<file path="src/rtl/calc_scheduler_pkg.sv">
// Shared types for the two-client calculator scheduler: operand type,
// operation encoding, FSM states and the one-hot select bundle.
package calc_scheduler_pkg;

  typedef logic [15:0] uint16_t;

  typedef enum logic [1:0] {
    ADD = 2'd0,
    SUB = 2'd1,
    DIV = 2'd2,
    MUL = 2'd3
  } calc_op_e;

  typedef enum logic [1:0] {
    IDLE   = 2'd0,
    SETTLE = 2'd1,
    RESP   = 2'd2
  } sched_state_e;

  typedef struct packed {
    logic add;
    logic subtract;
    logic divide;
    logic multiply;
  } alu_sel_t;

  function automatic alu_sel_t decode_op(calc_op_e op);
    alu_sel_t sel;
    sel = '0;
    case (op)
      ADD: sel.add      = 1'b1;
      SUB: sel.subtract = 1'b1;
      DIV: sel.divide   = 1'b1;
      MUL: sel.multiply = 1'b1;
      default: sel = '0;
    endcase
    return sel;
  endfunction

endpackage

</file>
<file path="src/rtl/calc_rr_grant.sv">
// Two-requester round-robin arbiter: a lone requester wins outright, a tie
// goes to the client that was not served last.
module calc_rr_grant (
  input  logic [1:0] req_valid,
  input  logic       last_served,
  output logic [1:0] grant
);

  always_comb begin
    // NOTE: default assignment first so no path through the case leaves grant unassigned (no latch).
    grant = 2'b00;
    case (req_valid)
      2'b01:   grant = 2'b01;
      2'b10:   grant = 2'b10;
      2'b11:   grant = last_served ? 2'b01 : 2'b10;
      default: grant = 2'b00;
    endcase
  end

endmodule

</file>
<file path="src/rtl/calc_scheduler.sv">
// Shares one combinational UInt16 calculator between two clients: accepts a
// request, holds operands/selects for SETTLE_CYCLES, then returns the result.
module calc_scheduler
  import calc_scheduler_pkg::*;
#(
  parameter int unsigned SETTLE_CYCLES = 4
) (
  input  logic       clk,
  input  logic       rst,
  input  logic [1:0] req_valid,
  output logic [1:0] req_ready,
  input  logic [1:0] req_op0,
  input  logic [1:0] req_op1,
  input  uint16_t    req_a0,
  input  uint16_t    req_b0,
  input  uint16_t    req_a1,
  input  uint16_t    req_b1,
  output logic [1:0] resp_valid,
  input  logic [1:0] resp_ready,
  output uint16_t    resp_result,
  output logic       resp_error,
  output uint16_t    alu_a,
  output uint16_t    alu_b,
  output logic       alu_add,
  output logic       alu_subtract,
  output logic       alu_divide,
  output logic       alu_multiply,
  input  uint16_t    alu_result,
  input  logic       alu_invalid,
  output logic       busy
);

  localparam int CW = $clog2(SETTLE_CYCLES + 1);
  localparam logic [CW-1:0] CNT_LOAD = CW'(SETTLE_CYCLES - 1);

  sched_state_e  state;
  logic [CW-1:0] counter;
  logic          owner;
  logic          last_served;
  logic [1:0]    grant;
  alu_sel_t      sel_q;

  calc_rr_grant u_grant (
    .req_valid   (req_valid),
    .last_served (last_served),
    .grant       (grant)
  );

  // Ready is combinational so the handshake completes in the grant cycle.
  assign req_ready    = (state == IDLE && !rst) ? grant : 2'b00;
  assign busy         = (state != IDLE);
  assign alu_add      = sel_q.add;
  assign alu_subtract = sel_q.subtract;
  assign alu_divide   = sel_q.divide;
  assign alu_multiply = sel_q.multiply;

  // alu_a/alu_b/sel_q double as the operand latch; they are nonzero only in SETTLE.
  always_ff @(posedge clk or posedge rst) begin
    if (rst) begin
      state       <= IDLE;
      counter     <= '0;
      owner       <= 1'b0;
      last_served <= 1'b1;
      alu_a       <= '0;
      alu_b       <= '0;
      sel_q       <= '0;
      resp_valid  <= 2'b00;
      resp_result <= '0;
      resp_error  <= 1'b0;
    end else begin
      // NOTE: non-blocking assignments so every register samples pre-edge values.
      case (state)
        IDLE: begin
          if (|grant) begin
            owner   <= grant[1];
            alu_a   <= grant[1] ? req_a1 : req_a0;
            alu_b   <= grant[1] ? req_b1 : req_b0;
            sel_q   <= decode_op(calc_op_e'(grant[1] ? req_op1 : req_op0));
            counter <= CNT_LOAD;
            state   <= SETTLE;
          end
        end
        SETTLE: begin
          if (counter == '0) begin
            resp_error  <= alu_invalid;
            resp_result <= alu_invalid ? '0 : alu_result;
            alu_a       <= '0;
            alu_b       <= '0;
            sel_q       <= '0;
            resp_valid  <= owner ? 2'b10 : 2'b01;
            state       <= RESP;
          end else begin
            counter <= counter - 1'b1;
          end
        end
        RESP: begin
          if (resp_ready[owner]) begin
            resp_valid  <= 2'b00;
            last_served <= owner;
            state       <= IDLE;
          end
        end
        default: state <= IDLE;
      endcase
    end
  end

endmodule

</file>
<file path="config.mk">
export PLATFORM = ihp-sg13g2
export DESIGN_NAME = calc_scheduler
export DESIGN_NICKNAME = d
export VERILOG_FILES = /design/src/rtl/calc_scheduler_pkg.sv /design/src/rtl/calc_rr_grant.sv /design/src/rtl/calc_scheduler.sv
export SDC_FILE = /design/constraint.sdc
export NUM_CORES = 1
export LEC_CHECK = 0
export BUFFER_PORTS_ARGS = -buffer_cell sg13g2_buf_2
export CAP_MARGIN = 15
export CORE_ASPECT_RATIO = 1.4
export CORE_MARGIN = 30
export CORE_UTILIZATION = 50
export CTS_BUF_LIST = sg13g2_buf_4
export DETAILED_ROUTE_END_ITERATION = 10
export PLACE_DENSITY = 0.82
export SLEW_MARGIN = 40
export SYNTH_ARGS = -nofsm -noshare
export SYNTH_HDL_FRONTEND = slang
export SYNTH_SLANG_ARGS = --single-unit
</file>
<file path="constraint.sdc">
create_clock -name clk -period 5.4 [get_ports clk]
set_clock_uncertainty 0.1 [all_clocks]
set_input_delay 1.08 -clock clk [delete_from_list [all_inputs] [get_ports clk]]
set_output_delay 1.08 -clock clk [all_outputs]
set_load 0.01 [all_outputs]
</file>
==> run_results.csv, run 1 <==
group,metric,value,unit
cts,cts_buffers,17,
layout,sequential_cell_area,3040,um^2
drt,route.vias.total,2636,
die,die_height,188,um
cts,cts_buffer_depth,2,
synthesis,yosysTopAreaCell,"sg13g2_dfrbpq_1",
cts,postCtsSetupBuffers,0,
critical_path,required,4220,ps
hold_path,hold_path_class,"flop to flop",
layout,final.fill_count,575,
cts,clock_sinks,62,
cts,clk_root_buffer_cell,"sg13g2_buf_4",
timing,timing.final.max_slew_violations,0,
layout,antenna_cells,0,
synthesis,netlist_top_cells_count,"sg13g2_mux2_1, sg13g2_dfrbpq_1, sg13g2_and2_1",
layout,multi_input_comb_area,2460,um^2
timing,fanout_violations,1,
power,leakage,0.295,uW
critical_path,critPathMostFrequentCell,"sg13g2_buf_2",
synthesis,syn_area,5810,um^2
layout,final_nets,562,
critical_path,timing.critical_path.slowest_cell_delay,390,ps
critical_path,worst_setup_path_end_kind,"output port",
die,row_count,33,
synthesis,synth.top_cells.by_area,"sg13g2_dfrbpq_1, sg13g2_mux2_1, sg13g2_and2_1",
synthesis,synth_top_area_frac,0.523,
synthesis,yosysUniqueCellTypes,23,
die,die-width,151,um
layout,fin_cells,471,
global_routing,grt_max_degree,17,
synthesis,yosys_register_bits,62,
timing,slew_headroom,0.807,
layout,share_of_post_route_cells_with_drive_strength_above_1,0.357,
global_routing,grt_first_pass_wirelength,20.8,mm
drt,drt_iter0_markers,105,
die,tap_cells,0,
critical_path,criticalPathCategory,"primary input to output port",
global_routing,groute.usage.overall,0.0693,
drt,route.antenna.remaining_nets,0,
critical_path,crit_path_top_delay_cell,"sg13g2_o21ai_1",
synthesis,yosys_warnings,1,
cts,cts-hold-fix-buffers,0,
timing,rsz0062_at_grt,"false",
placement,place.detailed.instances,452,
synthesis,total_nets_after_synthesis,379,
synthesis,post-synth-top-count-cell,"sg13g2_mux2_1",
critical_path,critical_path_buffer_and_inverter_count,3,
cts,clock_pin_slew_on_the_worst_setup_and_hold_paths,40,ps
critical_path,worstPathArrival,1810,ps
die,start_util,0.513,
timing,max_freq,334,MHz
cts,clk-insertion-delay-late,280,ps
timing,period_needed,2990,ps
placement,gp_congestion,0.565,
timing,tns,0,ps
run_status,outcome,"finished with violations",
die,i_o_pin_count,149,
power,max-vdd-ir-drop,3.07,mV
critical_path,largest_delay_contributor_family_on_the_critical_path,"compound AO/OA/AOI/OAI gates",
critical_path,crit_path_cell_trace,"buf_2 -> inv_2 -> o21ai_1 -> nor3_1 -> buf_2",
power,total_power,1790,uW
run_status,violations,"max-fanout violations",
synthesis,postSynth.topFlopCell,"sg13g2_dfrbpq_1",
drt,post_drt_via_cell_ratio,5.60,
global_routing,grt_antenna_before_repair,0,
layout,area_growth_syn_to_layout,27.2,%
cts,ctsHtreeMaxLevel,4,
timing,setup_violators_final,0,
critical_path,worst_setup_path_start_kind,"primary input",
drt,totalWireLength,14.4,mm
cts,cts-resized-gates,0,
synthesis,syn_area_per_cell,20.2,um^2
timing,hold_viol_final,0,
cts,clock_tree_from_tritoncts,"built",
drt,routed_length_per_instance,30.6,um
job,maxCapViolCount,0,
critical_path,critPathMaxFanout,8,
placement,dp.final_hpwl,12.3,mm
die,floorplan.die_area,28300,um^2
drt,post-route-drc-count,0,
drt,drt_first_pass_iters,4,
timing,final_min_period_over_clock_period,0.554,
power,pwrdens,242,nW/um^2
synthesis,synthCells,288,
global_routing,grt.overflow.total,0,
die,core_region_area,11300,um^2
placement,port-buffer-count,148,
global_routing,number_of_global_route_vias_before_repair,2769,
timing,tightest_slew,484,ps
synthesis,synth_sequential_area_ratio,0.523,
-- worst register-to-register path: cells and delay by family (launching register included) --
family / cells / stage delay [ps]
AOI/OAI and AO/OA: 1 / 140
buffers and inverters: 5 / 780
DFF: 1 / 220
and+or+nand+nor: 2 / 360
-- flip-flops by register name, summed over array words and instances, names as in the netlist, 2 cells and up --
| register | count |
|---|---|
| alu_b | 16 |
| counter | 3 |
| alu_a | 16 |
| resp_valid | 2 |
| state | 2 |
| resp_result | 16 |
-- worst paths after layout --
path | from | to | slack, ps | cells after the start
max reg2reg | counter[1] | resp_result[11] | 3670 | 8
max | req_valid[0] | req_ready[1] | 2410 | 5
min in group asynchronous | rst | resp_result[9] | 1070 | 2
min reg2reg | resp_result[15] | resp_result[15] | 190 | 2
min | resp_result[15] | resp_result[15] | 190 | 2
max in group asynchronous | rst | alu_a[3] | 3480 | 5
-- metal layers --
metal / vias up / routed length (um) / global-route usage
Metal2: 1179 / 7720 / 0.174
Metal3: 49 / 6380 / 0.108
Metal4: 2 / 301 / 0.00157
Metal5: - / 29 / 0
Metal1: 1406 / - / -
-- final cells by class --
cell class / instances / share of cell area
Clock buffer: 17 / 0.0334
Clock inverter: 2 / 0.00147
Inverter: 8 / 0.00614
Multi-Input combinational cell: 200 / 0.333
Sequential cell: 62 / 0.411
Timing Repair Buffer: 182 / 0.215
-- stage by stage --
step | setup WS, ps | instance area [um^2] | util | hold WS, ps
2_1_floorplan | 2690 | 5810 | - | 180
3_3_place_gp | 2480 | 7130 | 0.630 | 171
3_5_place_dp | 2400 | 7130 | 0.630 | 176
4_1_cts | 2400 | 7390 | 0.653 | 188
5_1_grt | 2300 | 7390 | 0.653 | 203
6_report | 2410 | 7390 | 0.653 | 186
-- logic make-up after synthesis --
| kind of cell | after synthesis | synth area share |
|---|---|---|
| AO/OA/AOI/OAI | 36 | 0.0587 |
| buffers and inverters | 26 | 0.0538 |
| flip-flops | 62 | 0.523 |
| multiplexers | 71 | 0.222 |
| XOR/XNOR | 1 | 0.00250 |
| AND/OR/NAND/NOR | 92 | 0.140 |
-- power breakdown --
part	internal, uW	switching (uW)
clock network	115	103
logic	328	284
registers	893	64.1
total	1340	452
-- layout by cell type, fill, tap and decap left out, types with 8 or more instances in the layout --
cell type	instances
sg13g2_mux2_1	71
sg13g2_dfrbpq_1	62
sg13g2_and2_1	33
sg13g2_nand2_1	22
sg13g2_nor3_1	8
sg13g2_buf_2	148
sg13g2_nand2b_1	17
sg13g2_buf_1	34
sg13g2_o21ai_1	26
sg13g2_inv_1	9
sg13g2_buf_4	17
Power figures use the tool's default switching activity.
==> inputs of run 2 (changes only) <==
==> constraint.sdc (replaced) <==
create_clock -name clk -period 2.8 [get_ports clk]
set_clock_uncertainty 0.1 [all_clocks]
set_input_delay 0.56 -clock clk [delete_from_list [all_inputs] [get_ports clk]]
set_output_delay 0.56 -clock clk [all_outputs]
set_load 0.01 [all_outputs]
==> run_results.csv, run 2 (synthesized netlist as in run 1, its figures left out) <==
group,metric,value,unit
global_routing,groute.usage.overall,0.0684,
critical_path,critPathMaxFanout,8,
critical_path,critical_path_buffer_and_inverter_count,3,
die,core_region_area,11300,um^2
drt,route.vias.total,2575,
job,maxCapViolCount,0,
die,die_height,188,um
run_status,outcome,"finished with violations",
drt,post_drt_via_cell_ratio,5.47,
cts,cts-hold-fix-buffers,0,
drt,routed_length_per_instance,30.2,um
cts,cts_buffers,17,
power,leakage,0.300,uW
critical_path,timing.critical_path.slowest_cell_delay,360,ps
critical_path,required,2140,ps
layout,layout.cells.most_common,"sg13g2_buf_2",
cts,clk_root_buffer_cell,"sg13g2_buf_4",
cts,postCtsSetupBuffers,0,
critical_path,rrSetupSlack,1270,ps
critical_path,critPathMostFrequentCell,"sg13g2_buf_2",
cts,cts-resized-gates,0,
global_routing,number_of_global_route_vias_before_repair,2718,
layout,largest_registers,"alu_a x16, alu_b x16, resp_result x16",
die,tap_cells,0,
placement,port-buffer-count,148,
layout,top_library_cells_by_usage_in_the_layout_fill_and_taps_aside,"sg13g2_buf_2, sg13g2_mux2_1, sg13g2_dfrbpq_1",
global_routing,grt_max_degree,17,
critical_path,worst_setup_path_start_kind,"primary input",
critical_path,crit_path_cell_trace,"buf_2 -> inv_2 -> o21ai_1 -> nor3_1 -> buf_2",
timing,max_freq,527,MHz
critical_path,worst_setup_path_end_kind,"output port",
timing,setup_ws,904,ps
global_routing,grt.overflow.total,0,
die,row_count,33,
cts,clock_pin_slew_on_the_worst_setup_and_hold_paths,40,ps
timing,hold_viol_final,0,
critical_path,criticalPathCategory,"primary input to output port",
placement,pre_cts_slack,849,ps
layout,final.fill_count,553,
critical_path,largest_delay_contributor_family_on_the_critical_path,"compound AO/OA/AOI/OAI gates",
layout,antenna_cells,0,
drt,totalWireLength,14.2,mm
drt,route.antenna.remaining_nets,0,
global_routing,grt_antenna_before_repair,0,
power,max-vdd-ir-drop,4.37,mV
critical_path,timing.rr.end,"alu_a[12]",
timing,final_min_period_over_clock_period,0.677,
critical_path,crit_path_top_delay_cell,"sg13g2_o21ai_1",
timing,tns,0,ps
run_status,violations,"max-fanout violations",
layout,area_growth_syn_to_layout,27.2,%
placement,gp_congestion,0.572,
timing,rsz0062_at_grt,"false",
drt,drt_first_pass_iters,4,
die,die-width,151,um
hold_path,whs_endpoint,"resp_result[15]",
die,start_util,0.513,
layout,stdcell_area,7390,um^2
drt,post-route-drc-count,0,
power,pwrdens,465,nW/um^2
cts,ctsHtreeMaxLevel,4,
global_routing,grt_first_pass_wirelength,20.3,mm
timing,timing.final.max_slew_violations,0,
hold_path,hold_path_class,"flop to flop",
timing,fanout_violations,1,
timing,slew_headroom,0.821,
cts,clk-insertion-delay-late,280,ps
hold_path,worst_hold_path.num_cells,2,
cts,clock_tree_from_tritoncts,"built",
critical_path,worstPathArrival,1240,ps
timing,period_needed,1900,ps
cts,clock_sinks,62,
timing,setup_violators_final,0,
layout,share_of_post_route_cells_with_drive_strength_above_1,0.357,
timing,tightest_slew,449,ps
die,floorplan.die_area,28300,um^2
placement,dp.final_hpwl,12.0,mm
drt,drt_iter0_markers,64,
die,i_o_pin_count,149,
critical_path,r2r.worst_path.cells,5,
cts,cts_buffer_depth,2,
critical_path,reg2reg_from,"state[1]",
hold_path,timing.hold.worst.start,"resp_result[15]",
placement,placement.cell_area,7130,um^2
layout,final_nets,562,
## run 2: metrics by stage
stage	power [uW]	hold slack, ps	util	std cells
finish	3430	187	0.653	471
global route	3630	197	0.653	471
CTS	3480	188	0.653	471
detailed placement	3050	177	0.630	452
global placement	3010	171	0.630	452
floorplan	2620	180	-	288
## run 2: final cells by class
type	instances	area, um^2	share of cell area
inverter	8	45.4	0.00614
multi-input combinational	200	2460	0.333
clock buffer	17	247	0.0334
clock inverter	2	10.9	0.00147
timing repair buffer	182	1590	0.215
sequential	62	3040	0.411
## run 2: worst reg2reg max path, stage by stage, from the launching register on
cell             delay, ps
sg13g2_dfrbpq_1        200
sg13g2_or2_1           190
sg13g2_a21oi_2         220
sg13g2_buf_1           240
sg13g2_buf_1           260
sg13g2_mux2_1          210
## run 2: where the power goes
part	total [uW]	internal (uW)	switching (uW)
Combinational	1170	631	537
Clock	418	222	195
Sequential	1850	1720	124
Total	3430	2570	857
## run 2: worst max-delay path by stage
stage	to	slack (ps)	startpoint	cells after the start
after floorplan	alu_a[0]	840	rst	1
after global placement	req_ready[1]	880	req_valid[0]	5
after detailed placement	req_ready[1]	850	req_valid[0]	5
after CTS	req_ready[1]	840	req_valid[0]	5
after global routing	req_ready[1]	790	req_valid[0]	5
final	req_ready[1]	900	req_valid[0]	5
## run 2: layer usage
layer | vias up | GRT usage | wire length, um
Metal5 | - | 0 | 0
Metal4 | 0 | 0.000944 | 174
Metal3 | 26 | 0.108 | 6430
Metal2 | 1152 | 0.170 | 7620
Metal1 | 1397 | - | -
==> inputs of run 3 (changes only) <==
==> constraint.sdc (replaced) <==
create_clock -name clk -period 1.9 [get_ports clk]
set_clock_uncertainty 0.1 [all_clocks]
set_input_delay 0.38 -clock clk [delete_from_list [all_inputs] [get_ports clk]]
set_output_delay 0.38 -clock clk [all_outputs]
set_load 0.01 [all_outputs]
==> run_results.csv, run 3 (synthesized netlist as in run 1, its figures left out) <==
group,metric,value,unit
layout,antenna_cells,0,
placement,gp_congestion,0.578,
critical_path,criticalPathCategory,"flop to output port",
cts,cts_buffer_depth,2,
power,cellInternalPower,3820,uW
power,pwr-share-seq,0.532,
global_routing,groute.usage.overall,0.0707,
drt,totalWireLength,14.8,mm
timing,timing.final.max_slew_violations,0,
die,die-width,151,um
die,die_height,188,um
cts,cts-resized-gates,0,
cts,clock_tree_from_tritoncts,"built",
cts,postCtsSetupBuffers,0,
run_status,outcome,"finished with violations",
global_routing,number_of_global_route_vias_before_repair,2790,
power,max-vdd-ir-drop,6.25,mV
cts,clk_root_buffer_cell,"sg13g2_buf_4",
timing,slew_headroom,0.900,
die,row_count,33,
layout,final.fill_count,550,
die,i_o_pin_count,149,
job,maxCapViolCount,0,
drt,drt_first_pass_iters,4,
global_routing,grt_max_degree,17,
cts,clk-insertion-delay-late,270,ps
critical_path,largest_delay_contributor_family_on_the_critical_path,"buffers and inverters",
critical_path,required,1420,ps
drt,post_drt_via_cell_ratio,5.57,
critical_path,worst_setup_path_start_kind,"flop",
drt,route.vias.total,2668,
drt,routed_length_per_instance,30.9,um
layout,top_library_cells_by_usage_in_the_layout_fill_and_taps_aside,"sg13g2_buf_2, sg13g2_mux2_1, sg13g2_dfrbpq_1",
power,clock_network_fraction_of_design_power,0.121,
cts,clock_sinks,62,
hold_path,hold_path_class,"flop to flop",
global_routing,grt.overflow.total,0,
timing,max_freq,699,MHz
layout,sequential_cell_area,3040,um^2
power,power_switching_share,0.254,
timing,tns,0,ps
timing,final_min_period_over_clock_period,0.753,
critical_path,critical_path_buffer_and_inverter_count,2,
power,pwrdens,681,nW/um^2
layout,multi_input_comb_area,2460,um^2
critical_path,worst_setup_path_end_kind,"output port",
timing,rsz0062_at_grt,"false",
layout,area_growth_syn_to_layout,29.4,%
run_status,violations,"max-fanout violations",
layout,largest_registers,"alu_a x16, alu_b x16, resp_result x16",
placement,dp.final_hpwl,12.7,mm
global_routing,grt_first_pass_wirelength,21.2,mm
die,floorplan.die_area,28300,um^2
timing,hold_viol_final,0,
critical_path,crit_path_cell_trace,"o21ai_1 -> buf_8 -> nor3_1 -> buf_2",
drt,post-route-drc-count,0,
cts,clock_pin_slew_on_the_worst_setup_and_hold_paths,40,ps
die,tap_cells,0,
timing,fanout_violations,1,
critical_path,timing.critical_path.slowest_cell_delay,210,ps
power,leakage,0.292,uW
layout,final_util,0.664,
power,comb_power_share,0.347,
layout,final_nets,570,
timing,setup_violators_final,0,
critical_path,worstPathArrival,950,ps
cts,ctsHtreeMaxLevel,4,
power,p_switching,1300,uW
global_routing,grt_antenna_before_repair,0,
drt,drt_iter0_markers,137,
cts,cts-hold-fix-buffers,0,
placement,port-buffer-count,148,
die,core_region_area,11300,um^2
layout,layout.cells.most_common,"sg13g2_buf_2",
critical_path,crit_path_top_delay_cell,"sg13g2_o21ai_1",
drt,route.antenna.remaining_nets,0,
die,start_util,0.513,
critical_path,critPathMaxFanout,7,
timing,tightest_slew,251,ps
layout,share_of_post_route_cells_with_drive_strength_above_1,0.367,
timing,period_needed,1430,ps
cts,cts_buffers,17,
-- run 3: cell count changes in the layout (fill, tap and decap cells not counted) --
| cell | change |
|---|---|
| sg13g2_buf_2 | +3 |
| sg13g2_buf_4 | +2 |
| sg13g2_buf_8 | +3 |
-- run 3: cell type report --
class,count,area share
inverters,8,0.00604
repair buffers,190,0.228
flip-flops and latches,62,0.404
clock buffers,17,0.0328
clock inverters,2,0.00145
multi-input cells,200,0.327
-- run 3: final timing paths --
path	start	slack, ps	cells after the start	end
max in group asynchronous	rst	760	5	resp_result[11]
min in group asynchronous	rst	330	2	alu_a[10]
setup / recovery	last_served	470	4	req_ready[1]
hold / removal	alu_multiply	190	2	alu_multiply
hold reg to reg	alu_multiply	190	2	alu_multiply
setup reg to reg	state[0]	500	6	alu_a[0]
-- run 3: through the flow --
step	instances	power [uW]	area, um^2	setup WS, ps	hold WS, ps
4_1_cts	479	5170	7510	453	175
6_report	479	5120	7510	470	188
3_3_place_gp	459	4470	7250	406	171
3_5_place_dp	460	4550	7260	381	179
5_1_grt	479	5400	7510	388	157
2_1_floorplan	288	3860	5810	125	180
-- run 3: power groups by stage --
stage,logic [uW],registers [uW],clock network [uW]
global route,1950,2770,679
CTS,1810,2730,635
finish,1780,2720,619
detailed placement,1800,2750,0
floorplan,1050,2810,0
global placement,1740,2730,0
-- run 3: routing by layer --
layer | global-route usage | wire length [um] | share of wire
Metal2 | 0.181 | 8090 | 0.55
Metal3 | 0.107 | 6440 | 0.44
Metal4 | 0.00126 | 228 | 0.015
Metal5 | 0 | 27 | 0.0018
-- run 3: worst register-to-register path, stage delays in order, from the launching register on --
cell and delay, ps:
sg13g2_dfrbpq_1 210, sg13g2_nor2b_2 190, sg13g2_nand2_1 250, sg13g2_buf_1 180, sg13g2_buf_2 130, sg13g2_and2_1 100, sg13g2_mux2_1 110
